### src/rtl/pool_pkg.sv
// Shared constants, helpers and mode enum for the streaming KxK pooling stage.
// POOL_AVG_EN widens the accumulator so that average pooling can sum a full window.
package pool_pkg;

    localparam int DEF_DATA_WIDTH = 16;
    localparam int DEF_IN_W       = 24;
    localparam int DEF_IN_H       = 24;
    localparam int DEF_POOL_K     = 2;
    localparam int DEF_NUM_CH     = 4;

    function automatic int clog2(input int v);
        int r;
        r = 0;
        while ((1 << r) < v) r++;
        return r;
    endfunction

    // Counter width that stays legal for a range of one value.
    function automatic int width_of(input int n);
        return (n <= 1) ? 1 : clog2(n);
    endfunction

    localparam int OUT_W     = DEF_IN_W / DEF_POOL_K;
    localparam int OUT_H     = DEF_IN_H / DEF_POOL_K;
    localparam int BUF_DEPTH = OUT_W * DEF_NUM_CH;
`ifdef POOL_AVG_EN
    localparam int ACC_W     = DEF_DATA_WIDTH + 2 * clog2(DEF_POOL_K);
`else
    localparam int ACC_W     = DEF_DATA_WIDTH;
`endif

    typedef enum logic {
        POOL_MAX = 1'b0,
        POOL_AVG = 1'b1
    } pool_mode_e;

endpackage

### src/rtl/pool_partial_buf.sv
// Row of partial window results, one entry per (output column, channel).
// Combinational read, synchronous write; contents need no reset.
module pool_partial_buf
    import pool_pkg::*;
#(
    parameter int DEPTH = BUF_DEPTH,
    parameter int WIDTH = ACC_W,
    parameter int IDX_W = width_of(DEPTH)
) (
    input  logic             clk,
    input  logic             wr_en,
    input  logic [IDX_W-1:0] wr_idx,
    input  logic [WIDTH-1:0] wr_data,
    input  logic [IDX_W-1:0] rd_idx,
    output logic [WIDTH-1:0] rd_data
);

    logic [WIDTH-1:0] mem [DEPTH];

    always_ff @(posedge clk) begin
        if (wr_en) mem[wr_idx] <= wr_data;
    end

    assign rd_data = mem[rd_idx];

endmodule

### src/rtl/pool_kxk_stream.sv
// Streaming non-overlapping KxK pooling (signed max; average with POOL_AVG_EN)
// writing each pooled value with its feature-map RAM address.
module pool_kxk_stream
    import pool_pkg::*;
#(
    parameter int DATA_WIDTH      = 16,
    parameter int IN_W            = 24,
    parameter int IN_H            = 24,
    parameter int POOL_K          = 2,
    parameter int NUM_CH          = 4,
    parameter int POOL_ADDR_WIDTH = 10
) (
    input  logic                       clk,
    input  logic                       reset,
    input  logic                       frame_start,
    input  logic [DATA_WIDTH-1:0]      in_data,
    input  logic                       in_valid,
    output logic                       in_ready,
    output logic [DATA_WIDTH-1:0]      out_data,
    output logic [POOL_ADDR_WIDTH-1:0] out_addr,
    output logic                       out_valid,
    input  logic                       out_ready,
`ifdef POOL_AVG_EN
    input  logic                       avg_mode,
`endif
    output logic                       out_last
);

    localparam int OW    = IN_W / POOL_K;
    localparam int OH    = IN_H / POOL_K;
    localparam int DEPTH = OW * NUM_CH;
`ifdef POOL_AVG_EN
    localparam int SH    = 2 * clog2(POOL_K);
    localparam int AW    = DATA_WIDTH + SH;
`else
    localparam int AW    = DATA_WIDTH;
`endif
    localparam int CW = width_of(NUM_CH);
    localparam int KW = width_of(POOL_K);
    localparam int XW = width_of(OW);
    localparam int YW = width_of(OH);
    localparam int IW = width_of(DEPTH);
    localparam int PW = POOL_ADDR_WIDTH;

    localparam logic [CW-1:0] CH_MAX = CW'(NUM_CH - 1);
    localparam logic [KW-1:0] K_MAX  = KW'(POOL_K - 1);
    localparam logic [XW-1:0] X_MAX  = XW'(OW - 1);
    localparam logic [YW-1:0] Y_MAX  = YW'(OH - 1);
    localparam logic [PW-1:0] CH_STR = PW'(OW * OH);
    localparam logic [PW-1:0] ROW_STR = PW'(OW);

    if (POOL_K < 2 || (IN_W % POOL_K) != 0 || (IN_H % POOL_K) != 0) begin : g_bad_geom
        $error("pool_kxk_stream: POOL_K must be >=2 and divide IN_W and IN_H");
    end
`ifdef POOL_AVG_EN
    if ((1 << clog2(POOL_K)) != POOL_K) begin : g_bad_k
        $error("pool_kxk_stream: average pooling needs a power-of-two POOL_K");
    end
`endif

    logic [CW-1:0] ch;
    logic [KW-1:0] kc;
    logic [KW-1:0] kr;
    logic [XW-1:0] ocol;
    logic [YW-1:0] orow;

    logic                  fire;
    logic                  first;
    logic                  closing;
    logic                  frame_end;
    logic [IW-1:0]         idx;
    logic [PW-1:0]         addr;
    logic [DATA_WIDTH-1:0] res;
    logic signed [AW-1:0]  x;
    logic signed [AW-1:0]  entry;
    logic signed [AW-1:0]  comb;

    assign in_ready  = !reset && !frame_start && (!out_valid || out_ready);
    assign fire      = in_valid && in_ready;
    assign first     = (kc == '0) && (kr == '0);
    assign closing   = (kc == K_MAX) && (kr == K_MAX);
    assign frame_end = (ch == CH_MAX) && (ocol == X_MAX) && (orow == Y_MAX);
    assign idx       = IW'(ocol) * IW'(NUM_CH) + IW'(ch);
    assign addr      = PW'(ch) * CH_STR + PW'(orow) * ROW_STR + PW'(ocol);
    assign x         = AW'($signed(in_data));

    pool_partial_buf #(
        .DEPTH (DEPTH),
        .WIDTH (AW),
        .IDX_W (IW)
    ) u_buf (
        .clk     (clk),
        .wr_en   (fire && !closing),
        .wr_idx  (idx),
        .wr_data (comb),
        .rd_idx  (idx),
        .rd_data (entry)
    );

`ifdef POOL_AVG_EN
    pool_mode_e mode;

    always_ff @(posedge clk) begin
        if (reset) begin
            mode <= POOL_MAX;
        end else if (frame_start) begin
            mode <= avg_mode ? POOL_AVG : POOL_MAX;
        end
    end
`endif

    // Ties keep the stored entry: only a strictly larger x replaces it.
    always_comb begin
        comb = x;
        if (!first) begin
            comb = (x > entry) ? x : entry;
`ifdef POOL_AVG_EN
            if (mode == POOL_AVG) comb = entry + x;
`endif
        end
    end

`ifdef POOL_AVG_EN
    assign res = (mode == POOL_AVG) ? DATA_WIDTH'(comb >>> SH) : DATA_WIDTH'(comb);
`else
    assign res = DATA_WIDTH'(comb);
`endif

    always_ff @(posedge clk) begin
        if (reset || frame_start) begin
            ch   <= '0;
            kc   <= '0;
            kr   <= '0;
            ocol <= '0;
            orow <= '0;
        end else if (fire) begin
            if (ch != CH_MAX) begin
                ch <= ch + 1'b1;
            end else begin
                ch <= '0;
                if (kc != K_MAX) begin
                    kc <= kc + 1'b1;
                end else begin
                    kc <= '0;
                    if (ocol != X_MAX) begin
                        ocol <= ocol + 1'b1;
                    end else begin
                        ocol <= '0;
                        if (kr != K_MAX) begin
                            kr <= kr + 1'b1;
                        end else begin
                            kr   <= '0;
                            orow <= (orow == Y_MAX) ? '0 : orow + 1'b1;
                        end
                    end
                end
            end
        end
    end

    always_ff @(posedge clk) begin
        if (reset) begin
            out_valid <= 1'b0;
            out_data  <= '0;
            out_addr  <= '0;
            out_last  <= 1'b0;
        end else if (fire && closing) begin
            out_valid <= 1'b1;
            out_data  <= res;
            out_addr  <= addr;
            out_last  <= frame_end;
        end else if (out_ready) begin
            out_valid <= 1'b0;
        end
    end

endmodule

### config.mk
export PLATFORM = asap7
export DESIGN_NAME = pool_kxk_stream
export DESIGN_NICKNAME = d
export VERILOG_FILES = /design/src/rtl/pool_pkg.sv /design/src/rtl/pool_partial_buf.sv /design/src/rtl/pool_kxk_stream.sv
export SDC_FILE = /design/constraint.sdc
export NUM_CORES = 1
export LEC_CHECK = 0
export BUFFER_PORTS_ARGS = -buffer_cell BUFx2_ASAP7_75t_R
export CORE_ASPECT_RATIO = 2
export CORE_MARGIN = 1
export CORE_UTILIZATION = 45
export CORNER = TC
export CTS_CLUSTER_SIZE = 16
export DETAILED_ROUTE_END_ITERATION = 8
export PLACE_DENSITY = 0.7
export SLEW_MARGIN = 20
export SYNTH_ARGS = -nofsm -noshare
export SYNTH_HDL_FRONTEND = slang
export SYNTH_SLANG_ARGS = --single-unit
### constraint.sdc
# times in ps, capacitances in fF
create_clock -name clk -period 1100 [get_ports clk]
set_input_delay 330 -clock clk [delete_from_list [all_inputs] [get_ports clk]]
set_output_delay 330 -clock clk [all_outputs]
set_load 1 [all_outputs]
==> flow_summary.toml <==
[critical_path]
crit_chain = "INVx5 -> BUFx3 -> AO21x1 -> OA21x2 -> AO221x1 -> AO33x2 -> AO221x1 -> OR4x1 -> OR3x1 -> OA31x2 -> AO221x2 -> AO221x2 -> OA21x2"
cp.depth = 13
critPathMaxStageDelay_ps = 120
critPathTopFamily = "compound AO/OA/AOI/OAI gates"
critPathKind = "flip-flop to flip-flop"
reg2reg_from = "ch[0]"
worst-r2r-setup-slack_ps = 211
cp.required_ps = 1183
end_kind = "flip-flop"
ff2ff_path_depth = 13
regToRegEndpoint = "u_buf.mem[12][9]"
startpoint_type = "flip-flop"
slowest_stage = "DFFHQNx3"
cp_max_fo = 49
crit_arrival_ps = 972
critPathBufInv = 2

[logic_synthesis]
ys_types = 45
synth_ff_type = "DFFHQNx1"
seq_area_frac_synth_pct = 40.98
yosys.area_share.simple_pct = 23.51
synth_fa_ha_area_share_pct = 0.2105
synth_nets = 4566
synthArstFlopShare_pct = 0
ys_warn_count = 1
ys_top_cells_by_count = "808 x DFFHQNx1, 569 x NAND2x1, 523 x AO21x1"
post-synth-top-count-cell = "DFFHQNx1"
yosysTopAreaCell = "DFFHQNx1"
syn_area_um2 = 575.0
synth_comb_area_leader = "compound AO/OA/AOI/OAI gates"
synth_top_area_share_pct = 40.98
syn_inst = 4541
synth-seq-cells = 808
synth_compound_area_share_pct = 27.00
synth_top_cells_by_area = "DFFHQNx1 41%, NAND2x1 8.7%, OA21x2 8.2%"
syn_area_per_cell_um2 = 0.1266
yosys.area_share.xor_xnor_pct = 0.2510

[sta]
finalHoldViolations = 0
setup_slack_ps = 211.2
setup_tns_ps = 0
fin_crit_ps = 888.8
clock.fmax_ghz = 1.125
tightest_slew_ps = 247.2
relSlewSlack_pct = 22.76
clock_skew_ps = 12.13
period_share_pct = 80.80
rsz0062_at_grt = "no"
setup_viol = 0
drv_slew = 0

[power]
p_int_mw = 1.451
power_frac_comb_pct = 6.4
p_seq_share_pct = 48.2
p_switching_mw = 0.3928
power.share.clock_pct = 45.5
p_leak_nw = 624.0
p_sw_share_pct = 21.29
power_density_mw_per_mm2 = 3117
peakVddDrop_uv = 1765

[clock_tree]
clock_path_buffers = 3
clk_latency_ps = 95
postCtsSetupBuffers = 0
cts_hold_buf = 0
cts.sinks = 808
cts_buffers = 56
post_cts_resized = 0
htree_levels = 2
cts-root-buf = "BUFx16f"
path_clk_slew_ps = 15
cts_tree = "built"

[global_route]
grt_usage_pct = 12.06
first_global_vias = 34233
grt_pass1_wl_mm = 21.13
grt_max_degree = 105
grt_most_used_layer = "M3"
grt_util_m3_pct = 28.40
use_m2_pct = 23.94
grt_use_m4_pct = 1.465
grt_overflow = 0

[cells_and_area]
fillers = 6207
drive_gt1_share_pct = 29.79
area.growth.synth_to_final_pct = 2.921
final_nets = 4306
n_antenna_cell = 0

[drt]
via_count = 39167
wirelength_mm = 14.76
avgViaCountPerCell = 8.211
ant_nets = 0
wl_per_cell_um = 3.095
dr.first_iter.drc_count = 1010
drc = 0
first_pass_iters = 4

[die]
io_pins = 50
die_h_um = 52.55
dieArea_mm2 = 0.001433
dieWidth_um = 27.28
num_rows = 186
start_util_pct = 45.40
core_mm2 = 0.001266

[hold_path]
hold_end = "u_buf.mem[18][10]"
hp-class = "flip-flop to flip-flop"
min_path_cells = 2
min_from = "u_buf.mem[18][10]"

[job]
max_cap_viol_count = 0

[status]
outcome = "finished clean"

[place]
portBuffers = 49
dp_hpwl_mm = 9.739
dp_worst_setup_slack_ps = 235.6
gp_congestion = 0.6679
routing by layer:
layer	routed length (um)	up-vias
M6	0	4
M3	8204	2187
M2	4691	22103
M1	-	14644
M7	1	-
M5	687	4
M4	1179	225
state kept, by name (all words and copies together), names as in the netlist:
signal	count
u_buf.mem	768
out_valid	1
out_addr	10
kc	1
out_last	1
ch	2
out_data	16
orow	4
ocol	4
kr	1
cell families (layout without fill, tap and decap cells):
logic type | Yosys count | in the layout
adders and majority gates | 7 | 7
buffers and inverters | 727 | 490
DFF | 808 | 808
xor gates and xnor gates | 9 | 9
AOI/OAI and AO/OA | 1467 | 1467
and+or+nand+nor | 1523 | 1523
tightest hold or removal path, stage by stage, from the launching register on:
cell      delay, ps
DFFHQNx1         52
NAND2x1          10
OA21x2           16
per-stage QoR:
stage                     hold WS (ps)  power, mW  cell area (um^2)  utilization, %  std cells
after global routing             66.44      1.872             591.8           46.73       4770
after CTS                        64.77      1.845             590.6           46.64       4766
final                            64.67      1.844             591.8           46.73       4770
after global placement           64.25      1.029             564.3           44.56       4685
after detailed placement         63.97      1.030             564.3           44.56       4685
after floorplan                  63.01      1.017             575.0               -       4541
power by group through the flow:
stage	sequential, mW	combinational [mW]	clock, mW
global route	0.887	0.121	0.863
global placement	0.914	0.115	0
detailed placement	0.914	0.115	0
floorplan	0.913	0.104	0
finish	0.889	0.117	0.839
CTS	0.889	0.116	0.840
layout make-up:
class,instances,area (um^2),area share (%)
multi-input cells,3006,293.2,49.54
flip-flops and latches,808,235.7,39.83
clock buffers,80,26.03,4.398
inverters,315,13.89,2.348
well taps,466,13.59,2.296
repair buffers,94,9.083,1.535
clock inverters,1,0.3208,0.05420
worst max path at each step:
stage	startpoint	slack, ps	endpoint
after floorplan	reset	351	in_ready
after global placement	ch[0]	237	u_buf.mem[13][10]
after detailed placement	ch[0]	236	u_buf.mem[13][10]
after CTS	ch[0]	229	u_buf.mem[13][10]
after global routing	ch[0]	198	u_buf.mem[12][9]
final	ch[0]	211	u_buf.mem[12][9]
placed cells by master, fill, tap and decap left out, drive strengths merged, types with 10 or more instances in the layout:
cell	count
AOI21	37
NAND2	569
INV	315
AND3	95
AND2	178
AO211	12
OR3	97
OR2	137
OR5	12
BUF	174
OAI21	52
AOI221	11
AO221	31
AND4	11
OR4	29
AOI22	14
OA211	249
OA22	15
OAI22	12
NOR2	381
AO21	532
DFFHQN	808
OA21	463
AOI211	10
Power figures use the tool's default switching activity.
